===== config.mk =====
export PLATFORM = ihp-sg13g2
export DESIGN_NAME = matmul_2x2_arb_ctrl
export DESIGN_NICKNAME = d
export VERILOG_FILES = /design/src/rtl/matmul_2x2_arb_ctrl.sv
export SDC_FILE = /design/constraint.sdc
export NUM_CORES = 1
export LEC_CHECK = 0
export ABC_AREA = 1
export BUFFER_PORTS_ARGS = -buffer_cell sg13g2_buf_2
export CORE_MARGIN = 25
export CORE_UTILIZATION = 48
export DETAILED_ROUTE_END_ITERATION = 7
export GPL_TIMING_DRIVEN = 0
export HOLD_SLACK_MARGIN = 0.15
export PLACE_DENSITY_LB_ADDON = 0.08
export SLEW_MARGIN = 40
export SYNTH_ARGS = -nofsm -noshare
export SYNTH_HDL_FRONTEND = slang
export SYNTH_SLANG_ARGS = --single-unit

===== constraint.sdc =====
create_clock -name clk -period 1.65 [get_ports clk]
set_clock_uncertainty 0.05 [all_clocks]
set_input_delay 0.165 -clock clk [delete_from_list [all_inputs] [get_ports clk]]
set_output_delay 0.165 -clock clk [all_outputs]
set_load 0.01 [all_outputs]

===== src/rtl/matmul_2x2_arb_ctrl.sv =====
// Round-robin front end for the shared 2x2 matrix-multiply engine: accepts one
// job at a time from two requesters, sequences the engine and returns C to the owner.
module matmul_2x2_arb_ctrl #(
    parameter int DATA_W      = 8,
    parameter int ACC_W       = 32,
    parameter int TIMEOUT_CYC = 64,
    parameter int CNT_W       = 16
) (
    input  logic                clk,
    input  logic                rst_n,
    input  logic                req0_valid,
    output logic                req0_ready,
    input  logic [4*DATA_W-1:0] req0_a,
    input  logic [4*DATA_W-1:0] req0_b,
    output logic                rsp0_valid,
    input  logic                rsp0_ready,
    output logic [4*ACC_W-1:0]  rsp0_c,
    output logic                rsp0_err,
    input  logic                req1_valid,
    output logic                req1_ready,
    input  logic [4*DATA_W-1:0] req1_a,
    input  logic [4*DATA_W-1:0] req1_b,
    output logic                rsp1_valid,
    input  logic                rsp1_ready,
    output logic [4*ACC_W-1:0]  rsp1_c,
    output logic                rsp1_err,
    output logic                eng_start,
    output logic [4*DATA_W-1:0] eng_a,
    output logic [4*DATA_W-1:0] eng_b,
    input  logic [4*ACC_W-1:0]  eng_c,
    input  logic                eng_done,
    output logic                busy,
    output logic [CNT_W-1:0]    jobs_done
);

    localparam int TO_W = $clog2(TIMEOUT_CYC);
    localparam logic [TO_W-1:0] TO_LAST = TO_W'(TIMEOUT_CYC - 1);

    typedef enum logic [1:0] {
        S_IDLE  = 2'd0,
        S_ISSUE = 2'd1,
        S_WAIT  = 2'd2,
        S_RESP  = 2'd3
    } state_t;

    state_t                state_q, state_d;
    logic [4*DATA_W-1:0]   a_q, a_d;
    logic [4*DATA_W-1:0]   b_q, b_d;
    logic [4*ACC_W-1:0]    res_q, res_d;
    logic                  err_q, err_d;
    logic                  owner_q, owner_d;
    logic                  last_grant_q, last_grant_d;
    logic [TO_W-1:0]       cnt_q, cnt_d;
    logic [CNT_W-1:0]      jobs_q, jobs_d;
    logic                  winner1;
    logic                  owner_rsp_ready;

    // Requester 1 wins when alone, or on a tie when requester 0 was granted last.
    assign winner1    = req1_valid & (~req0_valid | ~last_grant_q);
    assign req0_ready = (state_q == S_IDLE) & req0_valid & ~winner1;
    assign req1_ready = (state_q == S_IDLE) & req1_valid & winner1;

    assign owner_rsp_ready = owner_q ? rsp1_ready : rsp0_ready;

    always_comb begin
        state_d      = state_q;
        a_d          = a_q;
        b_d          = b_q;
        res_d        = res_q;
        err_d        = err_q;
        owner_d      = owner_q;
        last_grant_d = last_grant_q;
        cnt_d        = cnt_q;
        jobs_d       = jobs_q;
        eng_start    = 1'b0;
        unique case (state_q)
            S_IDLE: begin
                if (req0_ready | req1_ready) begin
                    a_d          = winner1 ? req1_a : req0_a;
                    b_d          = winner1 ? req1_b : req0_b;
                    owner_d      = winner1;
                    last_grant_d = winner1;
                    state_d      = S_ISSUE;
                end
            end
            S_ISSUE: begin
                eng_start = 1'b1;
                cnt_d     = '0;
                state_d   = S_WAIT;
            end
            S_WAIT: begin
                if (eng_done) begin
                    res_d   = eng_c;
                    err_d   = 1'b0;
                    state_d = S_RESP;
                end else if (cnt_q == TO_LAST) begin
                    res_d   = '0;
                    err_d   = 1'b1;
                    state_d = S_RESP;
                end else begin
                    cnt_d = cnt_q + 1'b1;
                end
            end
            S_RESP: begin
                if (owner_rsp_ready) begin
                    jobs_d  = jobs_q + 1'b1;
                    state_d = S_IDLE;
                end
            end
            default: state_d = S_IDLE;
        endcase
    end

    always_ff @(posedge clk or negedge rst_n) begin
        if (!rst_n) begin
            state_q      <= S_IDLE;
            a_q          <= '0;
            b_q          <= '0;
            res_q        <= '0;
            err_q        <= 1'b0;
            owner_q      <= 1'b0;
            last_grant_q <= 1'b1;
            cnt_q        <= '0;
            jobs_q       <= '0;
        end else begin
            state_q      <= state_d;
            a_q          <= a_d;
            b_q          <= b_d;
            res_q        <= res_d;
            err_q        <= err_d;
            owner_q      <= owner_d;
            last_grant_q <= last_grant_d;
            cnt_q        <= cnt_d;
            jobs_q       <= jobs_d;
        end
    end

    assign eng_a      = a_q;
    assign eng_b      = b_q;
    assign busy       = (state_q != S_IDLE);
    assign jobs_done  = jobs_q;
    assign rsp0_valid = (state_q == S_RESP) & ~owner_q;
    assign rsp1_valid = (state_q == S_RESP) & owner_q;
    assign rsp0_c     = owner_q ? '0 : res_q;
    assign rsp1_c     = owner_q ? res_q : '0;
    assign rsp0_err   = ~owner_q & err_q;
    assign rsp1_err   = owner_q & err_q;

endmodule


### After elaboration in Yosys (flattened, before gate mapping)

Index checks and enable logic that the tools add are counted.

| word-level totals | value |
|---|---|
| register bits after elaboration | 219 |
| input bits | 263 |
| output and inout port bits | 344 |
| word-level logic and storage cells | 62 |

| cells by class | value |
|---|---|
| $add $sub $neg | 2 |
| eq/ne operators | 9 |
| multiplexer cells | 18 |
| bitwise operators | 15 |
| reduce and logical (&&, ||, !) cells | 9 |

Operators with widths:

| operator | count |
|---|---|
| $mux 128 | 4 |
| $mux 32 | 2 |
| $add 16x1->16 const B | 1 |
| $mux 6 | 2 |
| $pmux 6 s2 | 1 |
| $and 1x1->1 | 9 |
| $mux 2 | 4 |
| $pmux 2 s4 | 1 |
| $add 6x1->6 const B | 1 |
| $eq 6x6->1 const B | 1 |
| $ne 2x2->1 const B | 3 |
| $reduce_and 2->1 | 3 |
| $reduce_and 3->1 | 2 |
| $reduce_bool 2->1 | 3 |
| $eq 2x2->1 const B | 2 |
| $mux 1 | 4 |
| $not 1->1 | 4 |
| $ne 3x3->1 const B | 1 |
| $eq 2x1->1 const B | 1 |
| $logic_not 2->1 | 1 |
| $ne 2x1->1 const B | 1 |
| $or 1x1->1 | 2 |

### Longest topological paths before layout

Gate-level depths: netlist (run 1).

| depth | value |
|---|---|
| depth after elaboration | 8 |
| mapped depth | 14 |

### Least setup slack after synthesis (run 1)

Ideal clock, no wire load.

| path | value |
|---|---|
| path type | register -> register |
| start | reg jobs_q[1] (netlist: jobs_done[1]) |
| end | reg jobs_q[15] (netlist: jobs_done[15]) |
| arrival | 1198 ps |
| data required time | 1477 ps |
| slack | 279 ps |
| stages on the path, launching flop included | 10 |
| clock period less this slack | 1371 ps |
| cells stage by stage | dfrbpq_1 > nand2_2 > nor3_2 > nand4_1 > nor3_2 > nand3_1 > buf_4 > nor3_2 > nand3_1 > xnor2_1 |

| between the ends | value |
|---|---|
| longest elaborated chain between the ends | 1 |

Ends and longest elaborated chain:

| element | RTL line | text |
|---|---|---|
| from (decl) | 54 | `logic [CNT_W-1:0] jobs_q, jobs_d;` |
| from (signal assigned) | 134 | `jobs_q <= jobs_d;` |
| $add 16x1->16 | 106 | `jobs_d = jobs_q + 1'b1;` |

Every way passes these cells.
A chain may end at the register's enable or synchronous reset.

### Worst setup path after layout (run 1)

| path | value |
|---|---|
| start | reg owner_q |
| end | reg state_q[0] |

| between the ends | value |
|---|---|
| longest elaborated chain between the ends | 3 |

Ends and longest elaborated chain:

| element | RTL line | text |
|---|---|---|
| from (decl) | 51 | `logic owner_q, owner_d;` |
| from (signal assigned) | 131 | `owner_q <= owner_d;` |
| $mux 1 | 63 | `assign owner_rsp_ready = owner_q ? rsp1_ready : rsp0_ready;` |
| $ne 2x2->1 (no source line) | n/a |  |
| $reduce_and 3->1 (no source line) | n/a |  |
| to (signal assigned) | 126 | `state_q <= state_d;` |
| to (decl) | 46 | `state_t state_q, state_d;` |

Every way passes these cells.

==> results.cfg, run 1 <==
[synth]
synth-seq-area-share_pct = 54.0
netlist.area_leader.share_pct = 54.0
synthCells = 1401
synth_area_leaders = dfrbpq_1 (54%), nand2_1 (9.8%), o21ai_1 (9.0%)
syn-num-nets = 1664
yosysUniqueCellTypes = 22
ys.flop_type = dfrbpq_1
synth_seq_cells = 219
synth_area_um2 = 19900
synth_area_leader_cell = dfrbpq_1
synth_common_cells = inv_1 (318), nand2_1 (268), dfrbpq_1 (219)
avgSynthCellArea_um2 = 14.2
synth_warnings = 1
yosysMostFrequentCell = inv_1

[timing]
hold_viol = 0
tightest_slew_ns = 0.264
fmax_mhz = 639
drv_fanout = 0
final_max_slew_viol_count = 0
timing.slew.headroom_pct = 89.5
tns_ns = 0
min_period_ns = 1.57
finalSetupViolCount = 0
fin_crit_sh_pct = 94.9

[power_and_ir_drop]
p_clk_share_pct = 17.7
power_mw = 24.4
sw_frac_of_total_pct = 30.6
p_sw_mw = 7.45
power_per_cell_area_nw_per_um2 = 754
pwr-share-seq_pct = 45.8
leakage_nw = 849
pwr-share-comb_pct = 36.5
vdd_drop_max_mv = 13.6
intPower_mw = 16.9

[routing]
drt-metal2-wl_um = 38900
highest_layer = Metal5
via_count = 13800
dr.first_iter.drc_count = 1239
vias_per_cell = 5.68
ant_nets = 0
drcViolationCount = 0
post_drt_wl_per_cell_um = 33.2
wl_um = 80400
wl_metal4_um = 7250
firstDrtPassIters = 4
wl_metal3_um = 34300

[grt]
grt_max_degree = 11
grt_pass1_vias = 13700
grt_pass1_wl_um = 114000
antenna_found_initial = 0
grt-ovfl-total = 0
grt.total_usage_pct = 15.8

[outcome]
status = finished clean

[critical_path]
path_class = flip-flop to flip-flop
cpMaxStageDelayCell = dlygate4sd3_1
worstPathRequired_ns = 1.78
cp_cell_sequence = buf_8, buf_8, mux2_2, dlygate4sd3_1, o21ai_1, dlygate4sd3_1
arrival_ns = 1.70
critPathMaxStageDelay_ns = 0.39
start_kind = flip-flop
end_kind = flip-flop
cp_max_fo = 8

[cts]
cts_max_path_buffers = 3
cts.clk_slew.worst_paths_ns = 0.03
cts_root_buf = buf_8
cts_max_level = 2
clk_latency_ns = 0.30
cts_tree = built
cts.sinks = 219
cts-buffers-inserted = 33

[finish]
nets = 2687
final_cells = 2423
area.growth.synth_to_final_pct = 62.4
n_fill_cell = 1587
stdcell_area_um2 = 32300
diodes = 0
drive_gt1_share_pct = 30.5

[floorplan]
fp.dieW_um = 254
start_util_pct = 48.9
chipHeight_um = 254
std_cell_rows = 53
design.core.area_um2 = 40700
taps = 0
io_pins = 607
die_area_um2 = 64300

[placement]
place_hpwl_um = 58100
dp_cells = 2124
portBuffers = 606
routabilityCongestion = 0.641
dpl_cell_area_um2 = 26200

[flow_run]
maxCapViolations = 0

[min_path]
hp-class = primary input to flip-flop
-- critical path: cells and delay by family, from the launching register on --
family	cells	cell delay (ns)
AOI/OAI and AO/OA	1	0.08
muxes	1	0.19
buffers and inverters	4	0.94
DFF	1	0.19
-- through the flow --
stage	worst slack, ns	hold WS, ns	util [%]
finish	0.0849	0.209	79.4
global route	-0.0174	0.202	79.4
CTS	0.00346	0.189	78.8
detailed placement	-0.207	0.222	64.5
global placement	-1.53	0.220	62.4
floorplan	0.279	0.212	-
-- state kept, by name (all words and copies together), names as in the netlist --
register and flops:
res_q 128, eng_a 32, eng_b 32, jobs_done 16, cnt_q 6, state_q 2, err_q 1, last_grant_q 1
owner_q 1
-- cell families after synthesis --
group,count (synthesis),share of synthesized area [%]
compound gates,273,12.8
simple gates,496,20.0
xor+xnor,11,0.803
flops,219,54.0
buf+inv,401,12.4
mux,1,0.100
-- final timing paths --
path,startpoint,to,slack (ns),cells past startpoint
max,owner_q,state_q[0],0.08,6
min,rsp0_ready,jobs_done[0],0.21,4
min in group asynchronous,rst_n,res_q[6],0.25,2
max in group asynchronous,rst_n,res_q[107],0.49,5
max reg2reg,owner_q,state_q[0],0.08,6
min reg2reg,jobs_done[15],jobs_done[15],0.23,1
-- layer usage --
layer	global-route usage, %	vias to the layer above
Metal3	23.6	765
Metal4	3.34	7
Metal5	0	-
Metal1	-	6445
Metal2	38.2	6542
-- cell usage in the layout (no fill, tap or decap), types with 10 or more instances in the layout --
cell,count
dlygate4sd3_1,261
a21oi_1,41
buf_8,10
buf_16,29
nor2_1,44
buf_1,122
nor2b_1,135
buf_4,42
nand2_1,266
o21ai_1,197
nand2b_1,29
a22oi_1,35
buf_2,641
inv_1,318
dfrbpq_1,217
-- power by group through the flow --
stage                     Combinational, mW  Sequential, mW  Clock [mW]
after floorplan                        3.68            10.9           0
final                                  8.88            11.2        4.32
after global placement                 7.26            11.1           0
after detailed placement               7.74            11.1           0
after CTS                              8.42            11.0        4.31
after global routing                   9.58            11.3        4.50
-- timing repair --
item                                    4_1_cts  5_1_grt
setup buffers                                 2        1
hold buffers                                261        0
hold endpoints to repair                    196        0
endpoints found under the setup margin      281      278
resized for setup                            49       55
pin swaps                                     2        7
-- layout make-up --
class | instances | area, µm² | area share, %
inverters | 318 | 1730 | 5.36
plain buffers | 82 | 764 | 2.37
multi-input cells | 781 | 6700 | 20.8
flip-flops and latches | 219 | 10700 | 33.2
repair buffers | 989 | 10900 | 33.8
clock buffers | 34 | 1430 | 4.44
Power figures use the tool's default switching activity.
==> run 2, diff against run 1 <==
--- a/config.mk
+++ b/config.mk
@@ -7,11 +7,12 @@
 export LEC_CHECK = 0
 export ABC_AREA = 1
 export BUFFER_PORTS_ARGS = -buffer_cell sg13g2_buf_2
-export CORE_MARGIN = 25
+export CORE_MARGIN = 22
 export CORE_UTILIZATION = 48
 export DETAILED_ROUTE_END_ITERATION = 7
 export GPL_TIMING_DRIVEN = 0
 export HOLD_SLACK_MARGIN = 0.15
+export MAX_ROUTING_LAYER = Metal4
 export PLACE_DENSITY_LB_ADDON = 0.08
 export SLEW_MARGIN = 40
 export SYNTH_ARGS = -nofsm -noshare
==> results.cfg, run 2 (same netlist as run 1, synthesis figures left out) <==
[timing]
tightest_slew_ns = 0.267
hold_viol = 0
finalSetupViolCount = 0
tns_ns = 0
fmax_mhz = 633
drv_fanout = 0
min_period_ns = 1.58
fin_crit_sh_pct = 95.7
final_max_slew_viol_count = 0
rsz0062_at_grt = true
timing.slew.headroom_pct = 89.4

[grt]
antenna_found_initial = 1
grt_pass1_vias = 13900
grt_max_degree = 11
grt-ovfl-total = 0
grt_pass1_wl_um = 112000
grt.total_usage_pct = 22.6

[routing]
vias_per_cell = 5.73
via_count = 13900
ant_nets = 0
firstDrtPassIters = 5
wl_um = 79700
post_drt_wl_per_cell_um = 32.7
dr.first_iter.drc_count = 1185
drcViolationCount = 0

[critical_path]
critPathLaunch = jobs_done[1]
path_class = flip-flop to flip-flop
cp_cell_sequence = nand2_2, nor3_2, nand4_1, nor3_2, nand3_1, buf_4, nor3_2, nand3_1, xnor2_1
end_kind = flip-flop
crit_end = jobs_done[15]
cp.depth = 9
r2r_cells = 9
r2r_start = jobs_done[1]
crit_family = simple AND/OR/NAND/NOR gates
worstPathRequired_ns = 1.78
crit_top_cell = nor3_2
arrival_ns = 1.71
r2r_slack_ns = 0.07
start_kind = flip-flop
cpMaxStageDelayCell = dfrbpq_1
reg2reg_to = jobs_done[15]
crit_buf_inv = 1
cp_max_fo = 5
critPathMaxStageDelay_ns = 0.23

[cts]
cts_max_level = 2
clk_latency_ns = 0.30
cts.sinks = 219
cts.clk_slew.worst_paths_ns = 0.03
cts-buffers-inserted = 33
cts_root_buf = buf_8
cts_max_path_buffers = 3
cts_tree = built

[floorplan]
taps = 0
io_pins = 607
design.core.area_um2 = 40700
std_cell_rows = 53
fp.dieW_um = 248
chipHeight_um = 248
start_util_pct = 48.9
die_area_um2 = 61300

[flow_run]
maxCapViolations = 0

[finish]
final_cell_mix = buf_2 (639), inv_1 (317), nand2_1 (266)
final_common_cell = buf_2
drive_gt1_share_pct = 30.6
top_register = res_q
stdcell_area_um2 = 32500
largest_reg_flops = 128
area.growth.synth_to_final_pct = 63.4
n_fill_cell = 1571
nets = 2698

[placement]
place_hpwl_um = 56600
dpl_cell_area_um2 = 26200
routabilityCongestion = 0.824
portBuffers = 606

[power_and_ir_drop]
power_per_cell_area_nw_per_um2 = 752
leakage_nw = 842
vdd_drop_max_mv = 21.1

[outcome]
status = finished clean

[min_path]
hold_path_depth = 2
hp-class = flip-flop to flip-flop
## run 2: cell count changes in the layout (fill, tap and decap cells not counted), sizes merged
cell / before / now
dlygate4sd3: 261 / 259
dlygate4sd2: 0 / 1
buf: 844 / 856
antennanp: 0 / 1
## run 2: power breakdown
part | total (mW) | switching [mW] | internal [mW]
Clock | 4.32 | 1.55 | 2.76
Combinational | 8.94 | 4.89 | 4.04
Sequential | 11.2 | 1.05 | 10.1
## run 2: repair_timing
action / CTS / global route
pin swaps: 0 / 11
setup buffers: 0 / 12
cloned: 0 / 0
setup endpoints to repair: 282 / 284
hold buffers: 260 / 0
gates resized for setup: 48 / 76
hold endpoints to repair: 196 / 0
## run 2: area by class of cell
type	count	area (µm²)	area share [%]
timing repair buffer	999	11100	34.1
multi-input combinational	781	6710	20.6
inverter	318	1730	5.33
sequential	219	10700	33.0
buffer	83	807	2.49
antenna	1	5.44	0.0168
clock buffer	34	1430	4.41
## run 2: how the worst min path moves through the flow
stage,start,to,slack [ns]
2_1_floorplan,rst_n,cnt_q[0],0.21
3_3_place_gp,jobs_done[15],jobs_done[15],0.22
3_5_place_dp,jobs_done[15],jobs_done[15],0.23
4_1_cts,rsp0_ready,jobs_done[0],0.17
5_1_grt,jobs_done[15],jobs_done[15],0.25
6_report,cnt_q[5],cnt_q[5],0.23
## run 2: through the flow
stage	setup WS (ns)	util, %	total power [mW]	std cells	hold WS [ns]
2_1_floorplan	0.279	-	14.6	1401	0.212
3_3_place_gp	-1.54	62.4	18.3	2007	0.220
3_5_place_dp	-0.159	64.5	18.8	2124	0.230
4_1_cts	0.000634	78.8	23.7	2418	0.167
5_1_grt	-0.0315	79.9	25.4	2435	0.250
6_report	0.0704	79.9	24.4	2435	0.232
## run 2: layer usage
metal / global-route usage [%] / wire length, µm / vias up
Metal1: - / - / 6460
Metal2: 40.1 / 39000 / 6684
Metal3: 24.6 / 34200 / 803
Metal4: 2.45 / 6540 / 0
Metal5: - / 0 / -
## run 2: worst register-to-register path, stage delays in order (launching register included)
cell and delay [ns]:
dfrbpq_1 0.23, nand2_2 0.08, nor3_2 0.09, nand4_1 0.20, nor3_2 0.16, nand3_1 0.10, buf_4 0.11, nor3_2 0.19
nand3_1 0.14, xnor2_1 0.11
==> run 3, diff against run 2 <==
--- a/config.mk
+++ b/config.mk
@@ -10,7 +10,6 @@
 export CORE_MARGIN = 22
 export CORE_UTILIZATION = 48
 export DETAILED_ROUTE_END_ITERATION = 7
-export GPL_TIMING_DRIVEN = 0
 export HOLD_SLACK_MARGIN = 0.15
 export MAX_ROUTING_LAYER = Metal4
 export PLACE_DENSITY_LB_ADDON = 0.08
==> results.cfg, run 3 (same netlist as run 1, synthesis figures left out) <==
[power_and_ir_drop]
vdd_drop_max_mv = 27.2
power_per_cell_area_nw_per_um2 = 738
sw_frac_of_total_pct = 29.5
p_clk_share_pct = 18.1
pwr-share-seq_pct = 47.5
intPower_mw = 16.6
pwr-share-comb_pct = 34.4
p_sw_mw = 6.96
leakage_nw = 872

[placement]
dpl_cell_area_um2 = 26100
portBuffers = 606
routabilityCongestion = 0.834
place_hpwl_um = 53400

[finish]
nets = 2666
final_common_cell = buf_2
stdcell_area_um2 = 31900
n_fill_cell = 1581
diodes = 0
drive_gt1_share_pct = 29.4
final_cell_mix = buf_2 (641), inv_1 (317), nand2_1 (268)
largest_reg_flops = 128
top_register = res_q
area.growth.synth_to_final_pct = 60.5

[critical_path]
arrival_ns = 1.31
r2r_cells = 9
worstPathRequired_ns = 1.43
critPathMaxStageDelay_ns = 0.20
cpMaxStageDelayCell = dfrbpq_2
crit_top_cell = buf_2
start_kind = flip-flop
cp_max_fo = 8
critPathLaunch = owner_q
r2r_start = last_grant_q
path_class = flip-flop to primary output
cp_cell_sequence = buf_8, buf_8, buf_1, buf_2, buf_2, nand2_1, inv_1, buf_2
end_kind = primary output

[cts]
cts_max_path_buffers = 3
cts_root_buf = buf_8
cts.clk_slew.worst_paths_ns = 0.03
cts_tree = built
cts-buffers-inserted = 33
cts.sinks = 219
clk_latency_ns = 0.30
cts_max_level = 2

[grt]
grt-ovfl-total = 0
antenna_found_initial = 0
grt_pass1_vias = 13200
grt_pass1_wl_um = 104000
grt_max_degree = 9
grt.total_usage_pct = 20.7

[floorplan]
chipHeight_um = 248
start_util_pct = 48.9
taps = 0
fp.dieW_um = 248
std_cell_rows = 53
design.core.area_um2 = 40700
io_pins = 607
die_area_um2 = 61300

[routing]
ant_nets = 0
vias_per_cell = 5.51
dr.first_iter.drc_count = 960
post_drt_wl_per_cell_um = 30.0
via_count = 13200
wl_um = 72200
firstDrtPassIters = 5
drcViolationCount = 0

[timing]
min_period_ns = 1.52
drv_fanout = 0
hold_viol = 0
tns_ns = 0
finalSetupViolCount = 0
timing.slew.headroom_pct = 90.0
fin_crit_sh_pct = 92.4
rsz0062_at_grt = false
fmax_mhz = 656
final_max_slew_viol_count = 0
tightest_slew_ns = 0.252

[min_path]
hp-start = req0_valid
hold_path_depth = 6
hp-class = primary input to flip-flop

[outcome]
status = finished clean

[flow_run]
maxCapViolations = 0
## run 3: path summary, 6_finish.rpt
kind                                      end  slack (ns)
worst max-delay path               rsp1_c[75]        0.13
worst min register to register  jobs_done[15]        0.23
min in group asynchronous           res_q[32]        0.21
worst min-delay path                  owner_q        0.18
worst max register to register      eng_b[10]        0.13
max in group asynchronous           res_q[52]        0.86
## run 3: what timing repair did
action,in CTS,in global routing
gates resized for setup,6,30
pin swaps,0,1
hold buffers,260,0
setup buffers,0,2
setup endpoints to repair,28,175
hold endpoints to repair,196,0
## run 3: metrics by stage
| stage | hold slack [ns] | worst slack (ns) | power (mW) | utilization, % | std cells |
|---|---|---|---|---|---|
| finish | 0.183 | 0.125 | 23.6 | 78.5 | 2402 |
| global route | 0.169 | 0.00257 | 24.6 | 78.5 | 2402 |
| CTS | 0.161 | 0.00191 | 23.2 | 78.2 | 2400 |
| detailed placement | 0.225 | 0.0297 | 18.5 | 64.2 | 2106 |
| global placement | 0.221 | 0.139 | 18.3 | 64.2 | 2106 |
| floorplan | 0.212 | 0.279 | 14.6 | - | 1401 |
## run 3: cell type report
type	count	area, µm²	share of cell area [%]
Clock buffer	34	1430	4.49
Multi-Input combinational cell	781	6700	21.0
Timing Repair Buffer	1050	11300	35.5
Inverter	318	1730	5.43
Sequential cell	219	10700	33.6
## run 3: worst max-delay path, delay by kind of cell (launching register included)
kind / cells / cell delay [ns]
buf+inv: 7 / 0.69
simple gates: 1 / 0.11
flops: 1 / 0.20
## run 3: power by group through the flow
| stage | Clock [mW] | Sequential (mW) | Combinational (mW) |
|---|---|---|---|
| final | 4.25 | 11.2 | 8.11 |
| after global routing | 4.46 | 11.4 | 8.79 |
| after CTS | 4.25 | 11.2 | 7.75 |
| after detailed placement | 0 | 11.2 | 7.28 |
| after global placement | 0 | 11.2 | 7.13 |
| after floorplan | 0 | 10.9 | 3.68 |
## run 3: routing by layer
layer	part of all wire [%]	vias up	wire, µm	global-route usage (%)
Metal2	49	6308	35100	36.3
Metal3	45	543	32100	23.3
Metal1	-	6391	-	-
Metal5	0	-	0	-
Metal4	6.8	0	4930	1.80
